**config.mk**
```make
export PLATFORM = asap7
export DESIGN_NAME = adder_out_buffer
export DESIGN_NICKNAME = d
export VERILOG_FILES = /design/src/rtl/adder_out_buffer.sv
export SDC_FILE = /design/constraint.sdc
export NUM_CORES = 1
export LEC_CHECK = 0
export BUFFER_PORTS_ARGS = -buffer_cell BUFx2_ASAP7_75t_R
export CAP_MARGIN = 40
export CORE_ASPECT_RATIO = 1.4
export CORE_MARGIN = 3
export CORE_UTILIZATION = 55
export CORNER = BC
export CTS_BUF_LIST = BUFx8_ASAP7_75t_R
export DETAILED_ROUTE_END_ITERATION = 6
export GPL_TIMING_DRIVEN = 0
export HOLD_SLACK_MARGIN = 15.0
export PLACE_DENSITY = 0.76
export SLEW_MARGIN = 10
export SYNTH_ARGS = -nofsm -noshare
export SYNTH_HDL_FRONTEND = slang
export SYNTH_SLANG_ARGS = --single-unit
```
**constraint.sdc**
```tcl
# times in ps, capacitances in fF
create_clock -name clk -period 220 [get_ports clk]
set_input_delay 33 -clock clk [delete_from_list [all_inputs] [get_ports clk]]
set_output_delay 33 -clock clk [all_outputs]
set_load 5 [all_outputs]
```
**src/rtl/adder_out_buffer.sv**
```systemverilog
// adder_out_buffer: result-collection stage behind a fixed-latency pipelined adder.
// A valid delay line tracks which adder cycles carry a real operation. Results leaving
// the adder are captured into a small FIFO with a valid/ready output. A credit check
// (fifo_count + inflight < DEPTH) throttles upstream issue so the FIFO can never overflow.
// Optional feature: define ADDER_OUT_BUFFER_SEQ_EN to add an 8-bit issue tag (out_seq).
module adder_out_buffer #(
  parameter int unsigned WIDTH   = 16,
  parameter int unsigned LATENCY = 4,
  parameter int unsigned DEPTH   = 4
) (
  input  logic             clk,
  input  logic             reset,
  input  logic             in_valid,
  output logic             issue_ready,
  input  logic [WIDTH-1:0] sum_in,
  input  logic             cout_in,
  output logic             out_valid,
  input  logic             out_ready,
  output logic [WIDTH-1:0] out_sum,
  output logic             out_cout,
  output logic             drop_err
`ifdef ADDER_OUT_BUFFER_SEQ_EN
  ,
  output logic [7:0]       out_seq
`endif
);

  localparam int unsigned PW = (DEPTH > 1) ? $clog2(DEPTH) : 1;
  localparam int unsigned CW = PW + 1;
  localparam int unsigned IW = $clog2(LATENCY + 1);
  localparam int unsigned SW = ((CW > IW) ? CW : IW) + 1;

  logic [LATENCY-1:0] vline;
  logic [IW-1:0]      inflight;
  logic [PW-1:0]      wptr;
  logic [PW-1:0]      rptr;
  logic [CW-1:0]      fifo_count;
  logic [WIDTH:0]     mem [DEPTH];
  logic [SW-1:0]      credit_used;
  logic               accept;
  logic               push;
  logic               pop;

  // Credit check and handshake decode.
  always_comb begin
    credit_used = SW'(fifo_count) + SW'(inflight);
    issue_ready = credit_used < SW'(DEPTH);
    accept      = in_valid & issue_ready;
    push        = vline[LATENCY-1];
    out_valid   = fifo_count != '0;
    pop         = out_valid & out_ready;
    out_sum     = out_valid ? mem[rptr][WIDTH-1:0] : '0;
    out_cout    = out_valid ? mem[rptr][WIDTH] : 1'b0;
  end

  // Valid delay line mirrors the adder pipeline; its tail marks a real result on sum_in.
  always_ff @(posedge clk or posedge reset) begin
    if (reset) begin
      vline <= '0;
    end else begin
      for (int i = LATENCY - 1; i > 0; i--) begin
        vline[i] <= vline[i-1];
      end
      vline[0] <= accept;
    end
  end

  // In-flight counter: operations accepted but not yet captured.
  always_ff @(posedge clk or posedge reset) begin
    if (reset) begin
      inflight <= '0;
    end else if (accept && !push) begin
      inflight <= inflight + IW'(1);
    end else if (!accept && push) begin
      inflight <= inflight - IW'(1);
    end
  end

  // FIFO pointers and occupancy; pointers wrap naturally since DEPTH is a power of two.
  always_ff @(posedge clk or posedge reset) begin
    if (reset) begin
      wptr       <= '0;
      rptr       <= '0;
      fifo_count <= '0;
    end else begin
      if (push) wptr <= wptr + PW'(1);
      if (pop)  rptr <= rptr + PW'(1);
      if (push && !pop) begin
        fifo_count <= fifo_count + CW'(1);
      end else if (!push && pop) begin
        fifo_count <= fifo_count - CW'(1);
      end
    end
  end

  // FIFO storage; no reset needed because outputs are gated to zero when empty.
  always_ff @(posedge clk) begin
    if (push) mem[wptr] <= {cout_in, sum_in};
  end

  // Sticky error: an operation was offered while credits were exhausted.
  always_ff @(posedge clk or posedge reset) begin
    if (reset) begin
      drop_err <= 1'b0;
    end else if (in_valid && !issue_ready) begin
      drop_err <= 1'b1;
    end
  end

`ifdef ADDER_OUT_BUFFER_SEQ_EN
  logic [7:0] seq_cnt;
  logic [7:0] tline [LATENCY];
  logic [7:0] tmem  [DEPTH];

  // Issue tag counter and tag delay line travelling alongside the valid line.
  always_ff @(posedge clk or posedge reset) begin
    if (reset) begin
      seq_cnt <= '0;
      for (int i = 0; i < LATENCY; i++) tline[i] <= '0;
    end else begin
      if (accept) seq_cnt <= seq_cnt + 8'd1;
      for (int i = LATENCY - 1; i > 0; i--) begin
        tline[i] <= tline[i-1];
      end
      tline[0] <= seq_cnt;
    end
  end

  // Tag storage written alongside the result.
  always_ff @(posedge clk) begin
    if (push) tmem[wptr] <= tline[LATENCY-1];
  end

  // Head tag, zero when empty.
  always_comb begin
    out_seq = out_valid ? tmem[rptr] : 8'd0;
  end
`endif

endmodule

```
# [Word-level counts from Yosys, hierarchy flattened]
# Memories as Yosys holds them, arrays and structs flattened.
# Index checks and enable logic that the tools add are counted.
[totals] register_bits=15 ram_bits=68 output_inout_bits=20 word_cells=37 n_memories=1
[memory_table] name="mem" depth=4 width=17 read_ports=1 rd_clocked_by_memory_dff=0 write_ports=1 line="38" rtl="logic [WIDTH:0] mem [DEPTH];"
[op_classes] add_sub_neg=7 magnitude_cmp=1 muxes=8 bitwise=2 reduce_logical=12
[ops] op="2-to-1 mux 16 bit" n=1
[ops] op="2-to-1 mux 3 bit" n=4
[ops] op="adder 3 x 1 -> 3 bit (second input constant)" n=2
[ops] op="subtractor 3 x 1 -> 3 bit (second input constant)" n=2
[ops] op="logical AND 1 bit" n=5
[ops] op="adder 2 x 1 -> 2 bit (second input constant)" n=2
[ops] op="adder 3 x 3 -> 4 bit" n=1
[ops] op="logical NOT 1 bit" n=4
[ops] op="less-than comparator 4 x 3 -> 1 bit (second input constant)" n=1
[ops] op="nonzero test 2 bit" n=2
[ops] op="2-to-1 mux 1 bit" n=3
[ops] op="nonzero test 3 bit" n=1
[ops] op="AND 1 bit" n=2

# [Logic depth before layout (Yosys ltp)]
# Gate-level depths: netlist (run 1).
[logic_depth] word_depth=7 depth_mapped=10

# [Least setup slack after synthesis (run 1)]
# OpenSTA, ideal clock, no wires.
[synth_path] path_kind="reg2reg" startpoint="register fifo_count[1]" endpoint="register inflight[2]" arrival_time_ps=189.2 required_time_ps=205.3 path_slack_ps=16.1 path_stages_with_launch=9 n_path_buf=1 synth_period_minus_slack_ps=203.9 path_cell_list="DFFASRHQNx1 > OA22x2 > OA21x2 > BUFx6f > NAND2x1 > FAx1 > INVx1 > AND5x1 > OR3x1"
[synth_via] elab_chain_len=6 word_cells_on_any_way=8 classes_between="add/sub: 1; order compare: 1; mux: 1; bitwise: 1; reduce/logical: 4"
[synth_rtl] item="from (decl)" line="37" rtl="logic [CW-1:0] fifo_count;"
[synth_rtl] item="from (signal assigned)" line="89" rtl="fifo_count <= fifo_count + CW'(1);"
[synth_rtl] item="from (signal assigned)" line="91" rtl="fifo_count <= fifo_count - CW'(1);"
[synth_rtl] item="adder 3 x 3 -> 4 bit *" line="46" rtl="credit_used = SW'(fifo_count) + SW'(inflight);"
[synth_rtl] item="less-than comparator 4 x 3 -> 1 bit *" line="47" rtl="issue_ready = credit_used < SW'(DEPTH);"
[synth_rtl] item="AND 1 bit *" line="48" rtl="accept = in_valid & issue_ready;"
[synth_rtl] item="named net accept" line="40" rtl="logic accept;"
[synth_rtl] item="logical NOT 1 bit" line="74" rtl="end else if (!accept && push) begin"
[synth_rtl] item="logical AND 1 bit" line="74"
[synth_rtl] item="nonzero test 2 bit (no line)"
[synth_rtl] item="to (signal assigned)" line="73" rtl="inflight <= inflight + IW'(1);"
[synth_rtl] item="to (signal assigned)" line="75" rtl="inflight <= inflight - IW'(1);"
[synth_rtl] item="to (decl)" line="34" rtl="logic [IW-1:0] inflight;"
# The timed path passes the listed nets; every way through them passes the cells marked *.
# A chain may end at the register's enable or synchronous reset.

# [Worst setup path in the final report (run 1)]
[layout_path] startpoint="register fifo_count[0]" endpoint="output port out_sum[7]"
[layout_via] elab_chain_len=2
[layout_rtl] item="nonzero test 3 bit" line="50" rtl="out_valid = fifo_count != '0;"
[layout_rtl] item="2-to-1 mux 16 bit" line="52" rtl="out_sum = out_valid ? mem[rptr][WIDTH-1:0] : '0;"
[layout_rtl] item="to (decl)" line="19" rtl="output logic [WIDTH-1:0] out_sum,"
# No other way between the ends.

==> flow_summary_export.csv, run 1 <==
group,metric,value,unit
worst_setup_path,cp.arrival,195,ps
clock_tree,cts_made_buffers,9,
yosys,synth_cell_types,28,
route,vias_per_cell,6.39,
global_routing,grt_max_degree,16,
placed_design,routabilityCongestion,0.548,
timing,holdWs,19.7,ps
yosys,syn_area,57.6,um2
cells_and_area,layout-drive-gt1-share,40.5,%
placed_design,numPortBuffers,39,
power,p_leak,47.4,nW
timing,period_share,103,%
global_routing,grt_use_m2,11.9,%
route,drt-initial-drc-count,116,
route,routed_wl,1220,um
clock_tree,cts_max_level,3,
clock_tree,worstSkewPairLatency,41,ps
yosys,avgSynthCellArea,0.131,um2
worst_setup_path,start_kind,"flop",
yosys,synth_cells,441,
clock_tree,cts_tree,"built",
yosys,async_reset_ff_share,18.1,%
hold_path,hp-class,"primary input to flop",
yosys,synth_compound_area_share,23.6,%
power,p_per_area,27600,nW/um2
global_routing,m3_usage,11.3,%
placed_design,preCtsSetupSlack,-4.66,ps
yosys,synth_fa_ha_area_share,0.354,%
timing,clock_skew,2.31,ps
yosys,yosys.area_share.xor_xnor,2.00,%
yosys,synthSimpleGateAreaFrac,20.0,%
global_routing,grt.m4_usage,1.96,%
placed_design,dpl.hpwl,842,um
timing,period_minus_slack,228,ps
route,route.detailed.drc,0,
yosys,synth_ff_type,"DFFHQNx1",
die,rows,43,
placed_design,dp_cells,580,
global_routing,gr-total-overflow,0,
clock_tree,clock-root-buffer,"BUFx8",
die,pin_count,41,
worst_setup_path,critPathCaptureType,"output port",
power,peakVddDrop,0.00907,V
route,postRouteAntennaNets,0,
clock_tree,clock_sinks,83,
cells_and_area,diodes,0,
cells_and_area,finalNonFillerCells,624,
timing,rsz0062_at_grt,"true",
timing,drv_slew,0,
yosys,ys_warn_count,1,
route,vias,3985,
global_routing,grt_pass1_vias,3822,
global_routing,grtUsageTotal,5.64,%
timing,finalSetupViolCount,17,
cells_and_area,final_common_cell,"NAND2x1",
status,status,"finished with violations",
clock_tree,clk_pin_slew,13,ps
die,core_area,99.7,um2
route,wire_per_inst,1.96,um
cells_and_area,final_cell_mix,"NAND2x1 (71), DFFHQNx1 (68), OA21x2 (55)",
route,drt_pre_antenna_iters,4,
yosys,synth_comb_area_leader,"compound AO/OA/AOI/OAI gates",
timing,fmax,4.39,GHz
die,dieWidth,14.7,um
timing,worst_pin_slew,97.0,ps
cells_and_area,nets,555,
timing,slew-limit-headroom,69.7,%
cells_and_area,area_growth,21.5,%
yosys,yosys_register_bits,83,
timing,fin_ws,-7.64,ps
yosys,ys_seq_area_share,44.3,%
timing,final-hold-violation-count,0,
worst_setup_path,crit_fanout,10,
cells_and_area,final_util,70.2,%
global_routing,grt-busiest-layer,"M2",
die,fp.dieH,18.1,um
global_routing,grt_pass1_wl,1900,um
clock_tree,clockBufferDepth,2,
run,max-cap-violations,0,
die,initial_core_util,57.8,%
status,violations,"setup timing",
worst_setup_path,cp.required,187,ps
die,die_area,265,um2
worst_setup_path,worstSetupPathType,"flop to output port",
==> synth_stat cells, drive strengths merged, types with 2 or more instances <==
cell        n  share of area, %
OAI21       5               1.0
DFFHQN     68                34
INV        53               4.1
AO21       36               5.5
AND2        3              0.46
OA21       55               9.7
NOR2       35               5.3
OA211      35               7.1
NAND2      71                11
AND3        8               1.2
XNOR2       6               1.7
DFFASRHQN  15               9.9
OR4         2              0.35
OR3         7               1.1
BUF        34               5.7
==> timing repair <==
item | in CTS | in global routing
gates resized for setup | 74 | 4
cloned | 0 | 0
pin swaps | 1 | 2
hold buffers | 19 | 0
setup buffers | 7 | 3
setup endpoints to repair | 18 | 20
hold endpoints to repair | 82 | 0
==> power breakdown <==
group	internal [W]	leakage [nW]	total [W]	switching, W
registers	0.000556	12.9	0.000563	0.00000728
clock network	0.000233	1.82	0.000431	0.000198
logic	0.000498	32.8	0.000938	0.000440
total	0.00129	47.4	0.00193	0.000645
==> per-layer routing <==
metal,wire (um),up-vias
M7,0,-
M6,0,0
M5,42,0
M4,116,31
M3,601,192
M2,460,2166
M1,-,1596
==> kinds of logic (layout without fill, tap and decap cells) <==
family | count (synthesis) | in the layout
buffers and inverters | 87 | 170
and+or+nand+nor | 130 | 130
other | 1 | 15
xor gates and xnor gates | 7 | 7
AOI/OAI and AO/OA | 132 | 132
adders and majority gates | 1 | 1
DFF | 83 | 83
==> layout make-up <==
cell class	count	area, um2
fillers	517	29.7
well taps	86	2.51
clock buffers	11	1.92
plain buffers	33	3.69
tie cells	15	0.656
repair buffers	68	6.58
flip-flops and latches	83	25.5
inverters	53	2.39
multi-input cells	270	26.4
clock inverters	5	0.277
==> per-stage QoR <==
step / setup TNS, ps / total power (W) / area, um2
global placement: -29.1 / 0.00131 / 63.6
floorplan: 0 / 0.00115 / 58.2
global route: -182 / 0.00199 / 70.0
detailed placement: -36.9 / 0.00132 / 63.6
finish: -103 / 0.00193 / 70.0
CTS: -85.3 / 0.00192 / 69.7
==> worst paths after layout <==
kind,to,cells after the start,slack (ps),start
worst max-delay path,out_sum[7],7,-8,fifo_count[0]
worst min-delay path,drop_err,4,20,in_valid
worst max register to register,inflight[2],9,6,fifo_count[0]
worst min register to register,vline[3],1,31,vline[2]
max in group asynchronous,rptr[0],3,176,reset
min in group asynchronous,vline[3],3,25,reset
==> critical path, stage by stage (launching register included) <==
cell and delay [ps]:
DFFASRHQNx1 43, BUFx6f 17, INVx2 5, OR3x1 24, BUFx6f 17, BUFx12f 14
OA21x2 15, BUFx6f 14
==> registers in the layout, indices dropped and copies added, names as in the netlist <==
register and cells:
rptr 2, inflight 3, fifo_count 3, mem 68, drop_err 1, wptr 2
vline 4
Note: power is estimated with default switching activity, not from simulation.
==> inputs of run 2 (changes only) <==
==> constraint.sdc (replaced) <==
# times in ps, capacitances in fF
create_clock -name clk -period 250 [get_ports clk]
set_input_delay 37.5 -clock clk [delete_from_list [all_inputs] [get_ports clk]]
set_output_delay 37.5 -clock clk [all_outputs]
set_load 5 [all_outputs]
==> run 2 against run 1 <==
Against the previous run: sequential power shrank 12%; clock power shrank 12%; register-to-register slack gained 26 ps; critical path type unchanged; the run now ends clean; critical endpoint is now out_sum[5]; global-route usage shrank 0.072 points; largest cell class unchanged.
==> flow_summary_export.csv, run 2 (synthesized netlist as in run 1, its figures left out) <==
group,metric,value,unit
worst_setup_path,r2r_start,"fifo_count[1]",
timing,final-hold-violation-count,0,
worst_setup_path,crit_path_start,"rptr[0]",
power,p_clk_share,24.6,%
die,core_area,99.7,um2
cells_and_area,ff_latch_area,25.5,um2
timing,slew-limit-headroom,70.5,%
cells_and_area,largest-register,"mem",
power,p_leak,44.3,nW
die,pin_count,41,
global_routing,gr-total-overflow,0,
worst_setup_path,cp-endpoint,"out_sum[5]",
power,swShare,35.0,%
worst_setup_path,cp.required,213,ps
timing,worst_pin_slew,94.4,ps
cells_and_area,multiInputGateArea,26.4,um2
clock_tree,cts_tree,"built",
power,p_per_area,22800,nW/um2
cells_and_area,largest_reg_flops,68,
worst_setup_path,cp.arrival,207,ps
timing,finalSetupViolCount,0,
cells_and_area,area_growth,17.1,%
cells_and_area,final_area,67.5,um2
clock_tree,clk_pin_slew,12,ps
power,peakVddDrop,0.00705,V
power,power.switching,0.000538,W
status,status,"finished clean",
timing,drv_slew,0,
timing,clock_skew,1.96,ps
die,initial_core_util,57.8,%
timing,fmax,4.10,GHz
timing,rsz0062_at_grt,"true",
power,combPwrFrac,43.3,%
cells_and_area,final_cell_mix,"BUFx2 (72), NAND2x1 (71), DFFHQNx1 (68)",
route,route.detailed.drc,0,
cells_and_area,largestRegisters,"mem (68), vline (4)",
route,postRouteAntennaNets,0,
clock_tree,clock-root-buffer,"BUFx8",
route,vias,3977,
worst_setup_path,crit_fanout,10,
run,max-cap-violations,0,
worst_setup_path,start_kind,"flop",
die,rows,43,
placed_design,dpl.hpwl,842,um
clock_tree,worstSkewPairLatency,40,ps
cells_and_area,diodes,0,
route,vias_per_cell,6.46,
clock_tree,cts_made_buffers,9,
placed_design,routabilityCongestion,0.548,
cells_and_area,final_common_cell,"BUFx2",
global_routing,grt_max_degree,16,
power,seq_power_share,32.2,%
worst_setup_path,timing.rr.end,"inflight[2]",
power,power.internal,0.00100,W
global_routing,grt_pass1_wl,1880,um
die,dieWidth,14.7,um
global_routing,grt_pass1_vias,3768,
global_routing,grtUsageTotal,5.57,%
cells_and_area,layout-drive-gt1-share,39.4,%
clock_tree,clock_sinks,83,
clock_tree,clockBufferDepth,2,
placed_design,numPortBuffers,39,
hold_path,hp-class,"primary input to asynchronous set/reset pin",
die,fp.dieH,18.1,um
route,drt_pre_antenna_iters,4,
cells_and_area,final_util,67.7,%
cells_and_area,nets,547,
timing,period_share,97.6,%
cells_and_area,fillerInstances,528,
placed_design,placedInstanceArea,63.6,um2
die,die_area,265,um2
timing,period_minus_slack,244,ps
worst_setup_path,reg2regPathDepth,8,
clock_tree,cts_max_level,3,
route,routed_wl,1200,um
worst_setup_path,r2r_slack,33,ps
worst_setup_path,critPathCaptureType,"output port",
route,drt-initial-drc-count,105,
route,wire_per_inst,1.94,um
worst_setup_path,worstSetupPathType,"flop to output port",
==> run 2: changes by cell type in the layout (fill, tap and decap cells not counted) <==
cell / previous run / this run
BUFx3: 18 / 8
INVx1: 52 / 53
BUFx12f: 2 / 0
BUFx4f: 5 / 3
BUFx6f: 28 / 10
BUFx2: 48 / 72
INVx2: 3 / 2
==> run 2: per-layer routing <==
layer  GRT usage [%]  wire length [um]
M3              11.0               591
M4              1.89               108
M5              2.27                42
M6                 0                 0
M7                 0                 0
M2              11.9               456
==> run 2: cell type report <==
type / instances / area share (%)
Buffer: 34 / 5.08
Clock buffer: 11 / 2.85
Clock inverter: 5 / 0.411
Inverter: 53 / 3.52
Multi-Input combinational cell: 270 / 39.2
Sequential cell: 83 / 37.8
Tap cell: 86 / 3.72
Tie cell: 15 / 0.973
Timing Repair Buffer: 59 / 6.42
==> run 2: repair_timing <==
action | in CTS | in global routing
hold endpoints to repair | 55 | 0
hold buffers | 18 | 0
setup buffers | 2 | 0
endpoints found under the setup margin | 10 | 15
resized for setup | 4 | 4
==> run 2: worst max-delay path, stage by stage, from the launching register on <==
cell	delay (ps)
DFFASRHQNx1	39
BUFx2	20
BUFx2	33
NAND2x1	9
OA211x2	26
OA21x2	17
BUFx2	19
==> run 2: worst min path at each step <==
stage / startpoint / end / cells past startpoint
floorplan: vline[0] / vline[1] / 1
global placement: vline[0] / vline[1] / 1
detailed placement: vline[0] / vline[1] / 1
CTS: reset / vline[2] / 2
global route: reset / vline[2] / 2
finish: reset / vline[3] / 2
==> run 2: power groups by stage <==
| stage | Clock, W | Combinational [W] | Sequential, W |
|---|---|---|---|
| detailed placement | 0 | 0.000643 | 0.000515 |
| global placement | 0 | 0.000638 | 0.000515 |
| CTS | 0.000382 | 0.000667 | 0.000495 |
| floorplan | 0 | 0.000503 | 0.000512 |
| finish | 0.000379 | 0.000666 | 0.000495 |
| global route | 0.000396 | 0.000696 | 0.000495 |
==> run 2: stage by stage <==
step                setup TNS, ps  power [W]  setup WS, ps  cells  hold slack, ps
finish                          0    0.00154          6.00    616            17.2
global route                -2.87    0.00159         -1.31    616            17.0
CTS                             0    0.00154          2.54    616            16.6
detailed placement              0    0.00116          20.8    580            31.1
global placement                0    0.00115          21.6    580            30.9
floorplan                       0    0.00101          46.1    455            30.8
==> inputs of run 3 (changes only) <==
--- a/config.mk
+++ b/config.mk
@@ -5,7 +5,6 @@
 export SDC_FILE = /design/constraint.sdc
 export NUM_CORES = 1
 export LEC_CHECK = 0
-export BUFFER_PORTS_ARGS = -buffer_cell BUFx2_ASAP7_75t_R
 export CAP_MARGIN = 40
 export CORE_ASPECT_RATIO = 1.4
 export CORE_MARGIN = 3
@@ -13,9 +12,10 @@
 export CORNER = BC
 export CTS_BUF_LIST = BUFx8_ASAP7_75t_R
 export DETAILED_ROUTE_END_ITERATION = 6
+export DONT_BUFFER_PORTS = 1
 export GPL_TIMING_DRIVEN = 0
 export HOLD_SLACK_MARGIN = 15.0
-export PLACE_DENSITY = 0.76
+export PLACE_DENSITY = 0.73
 export SLEW_MARGIN = 10
 export SYNTH_ARGS = -nofsm -noshare
 export SYNTH_HDL_FRONTEND = slang
==> run 3 against run 2 <==
Against the previous run: global-route usage increased by 0.072 points; non-clock buffer count decreased by 3; worst hold slack got worse by 0.72 ps; critical path depth unchanged; first-iteration DRC count decreased by 23%; sequential power about the same; sequential share of layout area increased by 0.30 points; die area unchanged; clock skew increased by 0.41 ps; final cell count decreased by 0.65%; flip-flop and latch count unchanged; combinational power decreased by 9.8%; largest cell class unchanged.
==> flow_summary_export.csv, run 3 (synthesized netlist as in run 1, its figures left out) <==
group,metric,value,unit
timing,finalSetupViolCount,0,
global_routing,grt_pass1_vias,3708,
run,max-cap-violations,0,
route,wire_per_inst,1.97,um
timing,rsz0062_at_grt,"false",
global_routing,grt_max_degree,16,
timing,setup-tns-final,0,ps
die,pin_count,41,
global_routing,grt_pass1_wl,1900,um
cells_and_area,final_common_cell,"NAND2x1",
route,vias,3912,
clock_tree,cts_max_level,3,
die,dieWidth,14.7,um
worst_setup_path,r2r_slack,32,ps
power,peakVddDrop,0.00721,V
cells_and_area,largest-register,"mem",
cells_and_area,final_cell_mix,"NAND2x1 (71), BUFx2 (70), DFFHQNx1 (68)",
route,drt-initial-drc-count,81,
die,core_area,99.7,um2
route,route.detailed.drc,0,
worst_setup_path,worstSetupPathType,"flop to output port",
hold_path,hp-class,"primary input to asynchronous set/reset pin",
worst_setup_path,critical_path.top_delay_family,"buffers and inverters",
cells_and_area,ff_latch_area,25.5,um2
route,routed-wl-m3,586,um
worst_setup_path,critPathCaptureType,"output port",
timing,clock_skew,2.37,ps
placed_design,dpl.hpwl,830,um
route,postRouteAntennaNets,0,
route,m2_length,451,um
clock_tree,clock-root-buffer,"BUFx8",
route,routed_wl,1210,um
placed_design,routabilityCongestion,0.537,
worst_setup_path,cp.arrival,205,ps
cells_and_area,largest_reg_flops,68,
cells_and_area,multiInputGateArea,26.4,um2
timing,worst_pin_slew,93.3,ps
cells_and_area,area_growth,16.2,%
clock_tree,cts_tree,"built",
clock_tree,cts_made_buffers,9,
placed_design,numPortBuffers,0,
worst_setup_path,cp.required,213,ps
worst_setup_path,path_buf_inv,4,
worst_setup_path,slowest_stage,"DFFASRHQNx1",
clock_tree,clockBufferDepth,2,
clock_tree,worstSkewPairLatency,41,ps
timing,final-hold-violation-count,0,
worst_setup_path,cp_slowest_stage_delay,42,ps
worst_setup_path,cp_cell_sequence,"BUFx4f, INVx1, OR3x1, BUFx3, BUFx6f, OA21x2",
timing,slew-limit-headroom,70.8,%
die,die_area,265,um2
worst_setup_path,crit_fanout,10,
route,wl_m4,129,um
clock_tree,clock_sinks,83,
timing,fmax,4.13,GHz
worst_setup_path,start_kind,"flop",
clock_tree,clk_pin_slew,12,ps
cells_and_area,layout-drive-gt1-share,39.0,%
status,status,"finished clean",
global_routing,gr-total-overflow,0,
placed_design,dp_cells,541,
timing,period_minus_slack,242,ps
power,p_leak,44.0,nW
timing,period_share,96.9,%
route,routed.top_layer,"M5",
die,fp.dieH,18.1,um
cells_and_area,diodes,0,
die,initial_core_util,57.8,%
route,vias_per_cell,6.39,
power,p_per_area,21700,nW/um2
cells_and_area,fillerInstances,557,
global_routing,grtUsageTotal,5.64,%
timing,drv_slew,0,
route,drt_pre_antenna_iters,4,
cells_and_area,finalNonFillerCells,612,
cells_and_area,largestRegisters,"mem (68), vline (4)",
cells_and_area,nets,544,
die,rows,43,
-- run 3: cell count changes in the layout (fill, tap and decap cells not counted) --
cell	change
BUFx6f	-2
BUFx4f	+1
BUFx2	-2
INVx2	+2
BUFx8	-1
INVx3	-2
-- run 3: metrics by stage --
step	hold WS, ps	total power [W]	util (%)	setup WS (ps)	instance area [um2]
finish	16.5	0.00145	67.1	7.86	66.9
global route	16.7	0.00150	67.1	1.86	66.9
CTS	15.0	0.00146	66.9	1.20	66.7
detailed placement	31.3	0.00109	60.9	33.8	60.7
global placement	31.1	0.00108	60.9	34.4	60.7
floorplan	30.8	0.00101	-	46.1	58.2
-- run 3: final timing paths --
path                                from     endpoint  cells past startpoint
max                        fifo_count[2]  out_sum[11]                      6
min reg2reg                     vline[2]     vline[3]                      1
max reg2reg                fifo_count[1]  inflight[2]                      9
min in group clk                in_valid  inflight[2]                      2
min                                reset     vline[1]                      2
max in group asynchronous          reset      rptr[1]                      2
-- run 3: final cells by class --
cell class	instances	area share, %
flip-flops and latches	83	38.1
inverters	53	3.51
multi-input cells	270	39.5
clock inverters	5	0.414
well taps	86	3.75
clock buffers	10	2.61
tie cells	15	0.980
repair buffers	56	6.14
plain buffers	34	4.97
-- run 3: routing by layer --
metal	GRT usage, %	vias up
M1	-	1571
M2	11.9	2116
M3	11.1	195
M4	2.64	30
M5	1.74	0
M6	0	0
M7	0	-
-- run 3: report_power, final --
part	total (W)	switching (W)	internal (W)
Sequential	0.000495	0.00000561	0.000489
Combinational	0.000601	0.000342	0.000259
Clock	0.000359	0.000173	0.000186
-- run 3: timing repair --
action / in CTS / in global routing
cloned: 0 / 0
gates resized for setup: 0 / 2
endpoints found under the setup margin: 10 / 9
setup buffers: 2 / 0
hold buffers: 52 / 2
hold endpoints to repair: 84 / 4
